<file path="config.mk">
export PLATFORM = asap7
export DESIGN_NAME = sram_arbiter
export DESIGN_NICKNAME = d
export VERILOG_FILES = /design/src/rtl/sram_pkg.sv /design/src/rtl/sram_arb_pick.sv /design/src/rtl/sram_arbiter.sv
export SDC_FILE = /design/constraint.sdc
export NUM_CORES = 1
export LEC_CHECK = 0
export BUFFER_PORTS_ARGS = -buffer_cell BUFx2_ASAP7_75t_R
export CORE_MARGIN = 1
export CORE_UTILIZATION = 56
export CORNER = TC
export CTS_CLUSTER_DIAMETER = 15
export CTS_CLUSTER_SIZE = 30
export DETAILED_ROUTE_END_ITERATION = 8
export PLACE_DENSITY = 0.84
export SYNTH_ARGS = -nofsm -noshare
export SYNTH_HDL_FRONTEND = slang
export SYNTH_SLANG_ARGS = --single-unit
</file>
<file path="constraint.sdc">
# times in ps, capacitances in fF
create_clock -name clk -period 500 [get_ports clk]
set_clock_uncertainty 15 [all_clocks]
set_input_delay 0 -clock clk [delete_from_list [all_inputs] [get_ports clk]]
set_output_delay 0 -clock clk [all_outputs]
set_load 2 [all_outputs]
</file>
<file path="src/rtl/sram_pkg.sv">
// ----------------------------------------------------------------------------
// sram_pkg
// Types and widths shared by the SRAM arbiter and its grant picker.
//   ADDR_W / DATA_W : default SRAM word-address and data widths
//   state_t         : arbiter transaction FSM encoding
//   owner_t         : which requester owns the transaction in flight
// ----------------------------------------------------------------------------
package sram_pkg;

    localparam int ADDR_W = 18;
    localparam int DATA_W = 16;

    typedef enum logic [1:0] {
        IDLE  = 2'd0,
        ISSUE = 2'd1,
        WAIT  = 2'd2,
        ACK   = 2'd3
    } state_t;

    typedef enum logic [1:0] {
        OWN_NONE = 2'd0,
        OWN_VID  = 2'd1,
        OWN_DRW  = 2'd2
    } owner_t;

endpackage

</file>
<file path="src/rtl/sram_arb_pick.sv">
// ----------------------------------------------------------------------------
// sram_arb_pick
// Fixed video priority with an anti-starvation turn for the draw port. The
// streak counter counts video grants made while draw was waiting; once it
// reaches MAX_VID_STREAK, the next contended grant goes to draw.
//
// Ports
//   clk, reset    : clock, asynchronous active-high reset
//   i_arb_en      : high while the arbiter is in IDLE and may grant
//   i_vid_req     : video request level
//   i_drw_req     : draw request level
//   o_grant_vid   : video wins this cycle (combinational)
//   o_grant_drw   : draw wins this cycle (combinational)
// ----------------------------------------------------------------------------
module sram_arb_pick #(
    parameter int MAX_VID_STREAK = 8
) (
    input  logic clk,
    input  logic reset,
    input  logic i_arb_en,
    input  logic i_vid_req,
    input  logic i_drw_req,
    output logic o_grant_vid,
    output logic o_grant_drw
);

    localparam int STREAK_W = (MAX_VID_STREAK < 1) ? 1 : $clog2(MAX_VID_STREAK + 1);
    localparam logic [STREAK_W-1:0] STREAK_MAX = STREAK_W'(MAX_VID_STREAK);

    logic [STREAK_W-1:0] r_streak;
    logic                w_draw_turn;

    assign w_draw_turn = (r_streak == STREAK_MAX);

    assign o_grant_vid = i_arb_en & i_vid_req & (~i_drw_req | ~w_draw_turn);
    assign o_grant_drw = i_arb_en & i_drw_req & (~i_vid_req |  w_draw_turn);

    // NOTE: state updates use non-blocking (<=) so every flop samples the
    // pre-edge values, independent of block evaluation order.
    always_ff @(posedge clk or posedge reset) begin
        if (reset) begin
            r_streak <= '0;
        end else if (o_grant_drw) begin
            r_streak <= '0;
        end else if (o_grant_vid) begin
            if (!i_drw_req) begin
                r_streak <= '0;                     // draw not waiting: no debt
            end else if (r_streak != STREAK_MAX) begin
                r_streak <= r_streak + 1'b1;        // saturating
            end
        end
    end

endmodule

</file>
<file path="src/rtl/sram_arbiter.sv">
// ----------------------------------------------------------------------------
// sram_arbiter
// Shares the single SRAM controller between the video line fetch (read-only)
// and the draw port (read/write). One transaction at a time:
//   IDLE -> ISSUE -> WAIT -> ACK -> IDLE
// The winner is latched in IDLE, the strobe pulses in ISSUE, read data is
// captured on mem_ready in WAIT and the owner's ack pulses in ACK.
//
// Optional build macro: SRAM_ARB_TIMEOUT_EN
//   Adds a WAIT watchdog of TIMEOUT cycles; on expiry the transaction is
//   acked with data 0 and the sticky err flag is set. Without the macro WAIT
//   is unbounded and err is tied to 0.
//
// Ports
//   clk, reset                         : clock, asynchronous active-high reset
//   vid_req/vid_addr -> vid_ack/vid_data : video read port
//   drw_req/drw_we/drw_addr/drw_wdata -> drw_ack/drw_rdata : draw port
//   mem_address/mem_data_write/mem_read/mem_write : to SRAM controller
//   mem_ready/mem_data_read            : from SRAM controller
//   err                                : sticky watchdog flag
// ----------------------------------------------------------------------------
module sram_arbiter #(
    parameter int ADDR_W         = sram_pkg::ADDR_W,
    parameter int DATA_W         = sram_pkg::DATA_W,
    parameter int MAX_VID_STREAK = 8
`ifdef SRAM_ARB_TIMEOUT_EN
    ,
    parameter int TIMEOUT        = 15
`endif
) (
    input  logic              clk,
    input  logic              reset,
    input  logic              vid_req,
    input  logic [ADDR_W-1:0] vid_addr,
    output logic              vid_ack,
    output logic [DATA_W-1:0] vid_data,
    input  logic              drw_req,
    input  logic              drw_we,
    input  logic [ADDR_W-1:0] drw_addr,
    input  logic [DATA_W-1:0] drw_wdata,
    output logic              drw_ack,
    output logic [DATA_W-1:0] drw_rdata,
    output logic [ADDR_W-1:0] mem_address,
    output logic [DATA_W-1:0] mem_data_write,
    output logic              mem_read,
    output logic              mem_write,
    input  logic              mem_ready,
    input  logic [DATA_W-1:0] mem_data_read,
    output logic              err
);

    import sram_pkg::*;

    state_t              r_state;
    state_t              w_next;
    owner_t              r_owner;
    logic                r_we;
    logic                w_grant_vid;
    logic                w_grant_drw;
    logic                w_drw_write;
    logic [DATA_W-1:0]   w_rdata;

    sram_arb_pick #(
        .MAX_VID_STREAK (MAX_VID_STREAK)
    ) u_pick (
        .clk         (clk),
        .reset       (reset),
        .i_arb_en    (r_state == IDLE),
        .i_vid_req   (vid_req),
        .i_drw_req   (drw_req),
        .o_grant_vid (w_grant_vid),
        .o_grant_drw (w_grant_drw)
    );

    assign w_drw_write = w_grant_drw & drw_we;

`ifdef SRAM_ARB_TIMEOUT_EN
    localparam int CNT_W = ($clog2(TIMEOUT + 1) < 4) ? 4 : $clog2(TIMEOUT + 1);
    localparam logic [CNT_W-1:0] CNT_LAST = CNT_W'(TIMEOUT - 1);

    logic [CNT_W-1:0] r_wait_cnt;
    logic             r_err;
    logic             w_timeout;
`endif

    // ---------------- FSM: state register ----------------
    always_ff @(posedge clk or posedge reset) begin
        if (reset) r_state <= IDLE;
        else       r_state <= w_next;
    end

    // ---------------- FSM: next state ----------------
    // NOTE: every signal assigned here gets a default first, so no path
    // through the case leaves it unassigned and no latch is inferred.
    always_comb begin
        w_next = r_state;
`ifdef SRAM_ARB_TIMEOUT_EN
        w_timeout = 1'b0;
`endif
        case (r_state)
            IDLE:    if (w_grant_vid || w_grant_drw) w_next = ISSUE;
            ISSUE:   w_next = WAIT;
            WAIT: begin
                if (mem_ready) begin
                    w_next = ACK;
`ifdef SRAM_ARB_TIMEOUT_EN
                end else if (r_wait_cnt == CNT_LAST) begin
                    w_next    = ACK;
                    w_timeout = 1'b1;
`endif
                end
            end
            ACK:     w_next = IDLE;
            default: w_next = IDLE;
        endcase
    end

`ifdef SRAM_ARB_TIMEOUT_EN
    // A real completion wins over an expiry landing on the same cycle.
    assign w_rdata = w_timeout ? '0 : mem_data_read;
    assign err     = r_err;

    always_ff @(posedge clk or posedge reset) begin
        if (reset) begin
            r_wait_cnt <= '0;
            r_err      <= 1'b0;
        end else begin
            if (r_state == WAIT && w_next == WAIT) r_wait_cnt <= r_wait_cnt + 1'b1;
            else                                   r_wait_cnt <= '0;
            if (w_timeout) r_err <= 1'b1;
        end
    end
`else
    assign w_rdata = mem_data_read;
    assign err     = 1'b0;
`endif

    // ---------------- datapath and strobes ----------------
    always_ff @(posedge clk or posedge reset) begin
        if (reset) begin
            r_owner        <= OWN_NONE;
            r_we           <= 1'b0;
            mem_address    <= '0;
            mem_data_write <= '0;
            mem_read       <= 1'b0;
            mem_write      <= 1'b0;
            vid_ack        <= 1'b0;
            vid_data       <= '0;
            drw_ack        <= 1'b0;
            drw_rdata      <= '0;
        end else begin
            case (r_state)
                IDLE: begin
                    if (w_grant_vid || w_grant_drw) begin
                        r_owner     <= w_grant_drw ? OWN_DRW : OWN_VID;
                        r_we        <= w_drw_write;
                        mem_address <= w_grant_drw ? drw_addr : vid_addr;
                        if (w_drw_write) mem_data_write <= drw_wdata;
                        // Strobes rise with the move to ISSUE so they are
                        // high for exactly the ISSUE cycle.
                        mem_read    <= ~w_drw_write;
                        mem_write   <=  w_drw_write;
                    end
                end
                ISSUE: begin
                    mem_read  <= 1'b0;
                    mem_write <= 1'b0;
                end
                WAIT: begin
                    if (w_next == ACK) begin
                        if (r_owner == OWN_VID) begin
                            vid_ack  <= 1'b1;
                            vid_data <= w_rdata;
                        end
                        if (r_owner == OWN_DRW) begin
                            drw_ack <= 1'b1;
                            if (!r_we) drw_rdata <= w_rdata;
                        end
                    end
                end
                ACK: begin
                    vid_ack <= 1'b0;
                    drw_ack <= 1'b0;
                    r_owner <= OWN_NONE;
                end
                default: ;
            endcase
        end
    end

endmodule
</file>
==> run_results.csv, run 1 <==
group,metric,value,unit
synthesis,synthCells,383,
synthesis,synthAdderAreaFrac,0,
critical_path,cp_slowest_cell,"NAND2x1",
synthesis,ys_types,32,
die,die-area,145,um^2
worst_hold_path,holdPathStages,6,
outcome,run_status,"complete, no violations",
synthesis,async_flop_share,1.00,
sta,fin_crit_sh,0.801,
critical_path,arrival,436,ps
synthesis,syn_avg_cell_area,0.148,um^2
die,coreArea,97.1,um^2
drt,wl_per_cell,2.14,um
synthesis,synth_compound_area_frac,0.258,
synthesis,yosysSeqAreaShare,0.529,
placed_design,gp_congestion,0.547,
final_layout,drive_above_1_share,0.640,
power,total_power,1.13,mW
critical_path,reg2reg_to,"mem_address[2]",
synthesis,synth_comb_area_leader,"compound AO/OA/AOI/OAI gates",
clock_network,clk_pin_slew,43,ps
clock_network,cts_hold_buf,137,
sta,slew_headroom,0.497,
global_routing,grt_pass1_wl,2340,um
critical_path,worstSetupPathType,"reg2reg",
die,rows,36,
sta,worstMarginPinSlew,161,ps
die,initial_utilization,0.583,
clock_network,cts_resized,0,
final_layout,diodes,0,
drt,dr.pass1.iters,4,
die,die_w,12.1,um
sta,fmax,2500,MHz
sta,hold_viol_final,0,
synthesis,ys_seq_elements,79,
drt,drc,0,
power,seqPwrFrac,0.333,
sta,setup_viol,0,
clock_network,cts_root_buffer,"BUFx2",
global_routing,grt_max_degree,48,
critical_path,path_buf_inv,2,
critical_path,required,536,ps
die,num_io_pins,145,
critical_path,rrSetupSlack,99,ps
clock_network,numCtsBuffers,9,
power,swShare,0.374,
final_layout,layout.nets,950,
drt,postRouteAntennaNets,0,
clock_network,cts.htree.levels,3,
synthesis,synth_warnings,1,
synthesis,synthFlopType,"DFFASRHQNx1",
sta,slew_violations,0,
clock_network,clkLatencyLatePin,68,ps
flow_run,maxCapViolations,0,
die,die_h,12.1,um
critical_path,cp_cell_sequence,"AND2x2 -> AO31x2 -> NAND2x1 -> OA211x2 -> BUFx2 -> BUFx2",
power,ir_worst_vdd,0.00525,V
critical_path,timing.rr.start,"u_pick.r_streak[1]",
global_routing,grt_pass1_vias,4941,
power,leakage,65.4,nW
placed_design,numPortBuffers,143,
clock_network,clock_sinks,79,
global_routing,grt_overflow_total,0,
critical_path,cpMostUsedCell,"BUFx2",
global_routing,track_usage,0.124,
worst_hold_path,hold_path.startpoint,"drw_wdata[6]",
sta,grt_setup_unrepaired,"no",
clock_network,cts_tree,"built",
sta,fin_tns_setup,0,ps
drt,drt_iter0_drc,165,
critical_path,worstRegToRegCells,6,
drt,via_count,6256,
worst_hold_path,min_path_type,"in2reg",
power,p_int,709,uW
critical_path,crit_family,"simple AND/OR/NAND/NOR gates",
critical_path,critPathLaunchType,"register",
critical_path,cp_max_fo,21,
clock_network,postCtsSetupRepairBufs,0,
power,p_clk_frac,0.086,
drt,finalWirelength,2040,um
power,p_sw,423,uW
placed_design,dp.final_hpwl,886,um
synthesis,syn_area,56.6,um^2
clock_network,cts_buffer_depth,2,
final_layout,areaGrowthSynthToFinish,62.9,%
power,power_density,12300,nW/um^2
synthesis,synth-simple-area-share,0.100,
worst_hold_path,min_to,"mem_data_write[6]",
synthesis,synth-xor-area-share,0.00567,
critical_path,endpoint_kind,"register",
power,pwr-share-comb,0.581,
sta,fin_crit,401,ps
drt,viasPerCell,6.56,
critical_path,cpPeakStageDelay,92,ps
-- cells by family after synthesis --
logic type	Yosys count
xor+xnor	2
simple gates	61
compound gates	133
buf+inv	106
flops	79
other cells	2
-- worst min-delay path, delay by kind of cell --
family,cells,cell delay (ps)
buf+inv,5,84
compound gates,1,23
-- flip-flops by register name, indices dropped and copies added, names as in the netlist, 2 cells and up --
register         count
mem_address         18
mem_data_write      16
r_state              2
u_pick.r_streak      4
r_owner              2
drw_rdata           16
vid_data            16
-- cells in the mapped netlist, drive strengths merged (4+ instances only) --
master | n | area, um^2
OR2 | 21 | 1.84
INV | 82 | 3.59
NOR2 | 4 | 0.350
OAI21 | 4 | 0.467
BUF | 24 | 2.39
OA211 | 19 | 2.22
OA22 | 19 | 2.77
AND3 | 5 | 0.437
DFFASRHQN | 79 | 29.9
NAND2 | 21 | 1.95
AO21 | 36 | 3.15
OA21 | 50 | 5.10
-- layout by cell type, fill, tap and decap left out, types with 2 or more instances in the layout --
| cell type | Yosys | final |
|---|---|---|
| DFFASRHQNx1 | 79 | 79 |
| OA22x2 | 19 | 19 |
| NAND2x2 | 2 | 2 |
| OAI21x1 | 4 | 4 |
| BUFx3 | 6 | 2 |
| NAND2x1 | 19 | 19 |
| BUFx2 | 10 | 437 |
| AND3x1 | 5 | 5 |
| AO31x2 | 2 | 2 |
| OA211x2 | 19 | 19 |
| OR2x2 | 21 | 21 |
| TIEHIx1 | 1 | 79 |
| NOR2x1 | 4 | 4 |
| AND2x2 | 2 | 2 |
| INVx3 | 0 | 3 |
| OR4x1 | 2 | 2 |
| INVx1 | 82 | 81 |
| AO21x1 | 36 | 36 |
| OA21x2 | 50 | 50 |
-- cell type report --
type / count / area, um^2
Inverter: 82 / 3.60
Multi-Input combinational cell: 196 / 20.6
Tie cell: 80 / 3.50
Fill cell: 206 / 4.94
Clock buffer: 11 / 0.802
Tap cell: 72 / 2.10
Sequential cell: 79 / 29.9
Clock inverter: 5 / 0.408
Timing Repair Buffer: 428 / 31.2
-- through the flow --
stage	utilization	worst slack, ps	std cells	hold WS [ps]	instance area [um^2]
final	0.949	99.3	953	2.03	92.2
after global routing	0.949	95.1	953	-1.63	92.2
after CTS	0.839	132	807	-58.5	81.5
after detailed placement	0.724	156	654	12.4	70.3
after global placement	0.724	165	654	12.3	70.3
after floorplan	-	241	461	-4.92	60.0
-- power groups by stage --
| stage | sequential, mW | clock [mW] | combinational, mW |
|---|---|---|---|
| 6_report | 0.377 | 0.0973 | 0.658 |
| 3_3_place_gp | 0.372 | 0 | 0.482 |
| 4_1_cts | 0.367 | 0.0930 | 0.551 |
| 3_5_place_dp | 0.374 | 0 | 0.489 |
| 2_1_floorplan | 0.360 | 0 | 0.392 |
| 5_1_grt | 0.380 | 0.0999 | 0.677 |
-- how the worst max path moves through the flow --
stage / from / end / depth (start not counted)
final: u_pick.r_streak[1] / mem_address[2] / 6
after global routing: u_pick.r_streak[1] / mem_address[2] / 6
after CTS: r_state[1] / drw_rdata[6] / 5
after detailed placement: r_state[1] / drw_rdata[0] / 4
after global placement: r_state[1] / drw_rdata[2] / 4
after floorplan: u_pick.r_streak[1] / u_pick.r_streak[3] / 6
-- layer usage --
layer	vias up	track usage	wire [um]
M1	2143	-	-
M2	3207	0.259	545
M3	794	0.261	1090
M4	112	0.0388	295
M5	0	0.0471	104
M6	0	0	0
M7	-	0	0
Power figures use the tool's default switching activity.
==> run 2, diff against run 1 <==
CORE_UTILIZATION = 47   (was 56)
PLACE_DENSITY = 0.75   (was 0.84)
clock period = 340 ps   (was 500 ps; I/O delays follow)
==> run 2 against run 1 <==
  * Core utilization shrank 17 points
  * Count of clock-buffer cells in the layout rose by 1
  * Worst hold slack got worse by 1.6 ps
  * Sequential share of layout area increased by 0.051 points
  * Largest cell class unchanged
  * Largest power group unchanged
==> run_results.csv, run 2 (same netlist as run 1, synthesis figures left out) <==
group,metric,value,unit
outcome,run_status,"complete, no violations",
critical_path,worstSetupPathType,"reg2reg",
drt,drc,0,
final_layout,largest_register_ffs,18,
sta,setup_viol,0,
critical_path,endpoint_kind,"register",
sta,slew_headroom,0.601,
drt,wl_per_cell,1.71,um
clock_network,clk_pin_slew,25,ps
die,die_h,13.0,um
placed_design,dp.cells,668,
drt,dr_wl_m4,179,um
global_routing,grt_overflow_total,0,
clock_network,cts_resized,0,
drt,viasPerCell,5.94,
drt,finalWirelength,1620,um
worst_hold_path,min_path_type,"in2async",
final_layout,top_register,"mem_address",
critical_path,cp_max_fo,33,
sta,fin_crit,327,ps
final_layout,layout_common_cells,"BUFx2, INVx1, DFFASRHQNx1, TIEHIx1, OA21x2",
drt,drt_iter0_drc,176,
die,rows,40,
power,ir_worst_vdd,0.0108,V
sta,fin_crit_sh,0.962,
sta,worstMarginPinSlew,128,ps
clock_network,numCtsBuffers,9,
global_routing,grt_max_degree,59,
sta,worst_slack,12.8,ps
final_layout,areaGrowthSynthToFinish,62.6,%
drt,via_count,5623,
clock_network,cts_tree,"built",
critical_path,cp_cell_sequence,"INVx1 -> OR5x1 -> BUFx3 -> NAND2x1 -> OA21x2 -> BUFx2",
drt,postRouteAntennaNets,0,
power,leakage,65.7,nW
drt,wl_m3,869,um
critical_path,required,372,ps
drt,dr.pass1.iters,6,
critical_path,critPathLaunchType,"register",
clock_network,cts_buffer_depth,2,
global_routing,grt_pass1_vias,4854,
sta,slew_violations,0,
die,die-area,168,um^2
critical_path,crit_family,"flip-flops",
critical_path,path_buf_inv,3,
sta,grt_setup_unrepaired,"no",
critical_path,arrival,359,ps
flow_run,maxCapViolations,0,
critical_path,cpPeakStageDelay,101,ps
clock_network,cts.htree.levels,3,
placed_design,pre_cts_slack,31.6,ps
die,initial_utilization,0.480,
critical_path,rrSetupSlack,13,ps
final_layout,diodes,0,
final_layout,drive_above_1_share,0.634,
die,coreArea,118,um^2
die,num_io_pins,145,
clock_network,clkLatencyLatePin,63,ps
final_layout,fill_cells,476,
clock_network,cts_root_buffer,"BUFx4",
placed_design,numPortBuffers,143,
final_layout,layout.nets,936,
sta,fmax,3060,MHz
global_routing,grt_pass1_wl,2220,um
sta,holdWs,0.454,ps
drt,wl_m2,492,um
global_routing,track_usage,0.102,
sta,hold_viol_final,0,
placed_design,gp_congestion,0.539,
placed_design,dp.final_hpwl,903,um
critical_path,cp_slowest_cell,"DFFASRHQNx1",
final_layout,seq_area,29.9,um^2
final_layout,finalNonFillerCells,947,
power,power_density,17500,nW/um^2
die,die_w,13.0,um
final_layout,multi_input_area,20.6,um^2
clock_network,clock_sinks,79,
final_layout,final_common_cell,"BUFx2",
sta,fin_tns_setup,0,ps
[run 2: final cells by class]
| class | instances | area share |
|---|---|---|
| sequential | 79 | 0.325 |
| multi-input combinational | 196 | 0.224 |
| tap | 80 | 0.0254 |
| inverter | 82 | 0.0391 |
| clock buffer | 12 | 0.0149 |
| tie | 80 | 0.0380 |
| clock inverter | 4 | 0.00364 |
| timing repair buffer | 414 | 0.330 |
[run 2: routing by layer]
metal,up-vias,track usage,part of all wire
M7,-,0,0
M6,0,0,0
M5,0,0.0371,0.049
M4,102,0.0395,0.11
M3,429,0.213,0.54
M2,2977,0.212,0.30
M1,2115,-,-
[run 2: report_power, final]
part           switching (mW)  internal, mW
Combinational           0.393         0.507
Sequential             0.0697         0.470
Clock                  0.0974        0.0779
[run 2: final timing paths]
check	startpoint	end	cells past startpoint
worst max-delay path	r_state[0]	vid_data[7]	6
worst min-delay path	reset	vid_data[12]	6
worst max register to register	r_state[0]	vid_data[7]	6
worst min register to register	mem_write	mem_write	1
max in group asynchronous	reset	mem_address[0]	6
min in group clk	vid_req	u_pick.r_streak[1]	5
[run 2: repair_timing]
action,CTS,global route
setup buffers,0,0
endpoints found under the hold margin,97,43
endpoints found under the setup margin,0,0
hold buffers,138,125
[run 2: through the flow]
stage	cell area, um^2	util	power [mW]
2_1_floorplan	60.0	-	1.11
3_3_place_gp	71.1	0.604	1.27
3_5_place_dp	71.1	0.604	1.28
4_1_cts	82.9	0.704	1.53
5_1_grt	92.0	0.781	1.67
6_report	92.0	0.781	1.61
[run 2: worst register-to-register path: cells and delay by family, from the launching register on]
family          cells  stage delay [ps]
flops               1              101
compound gates      1               25
simple gates        2               77
buf+inv             3               93
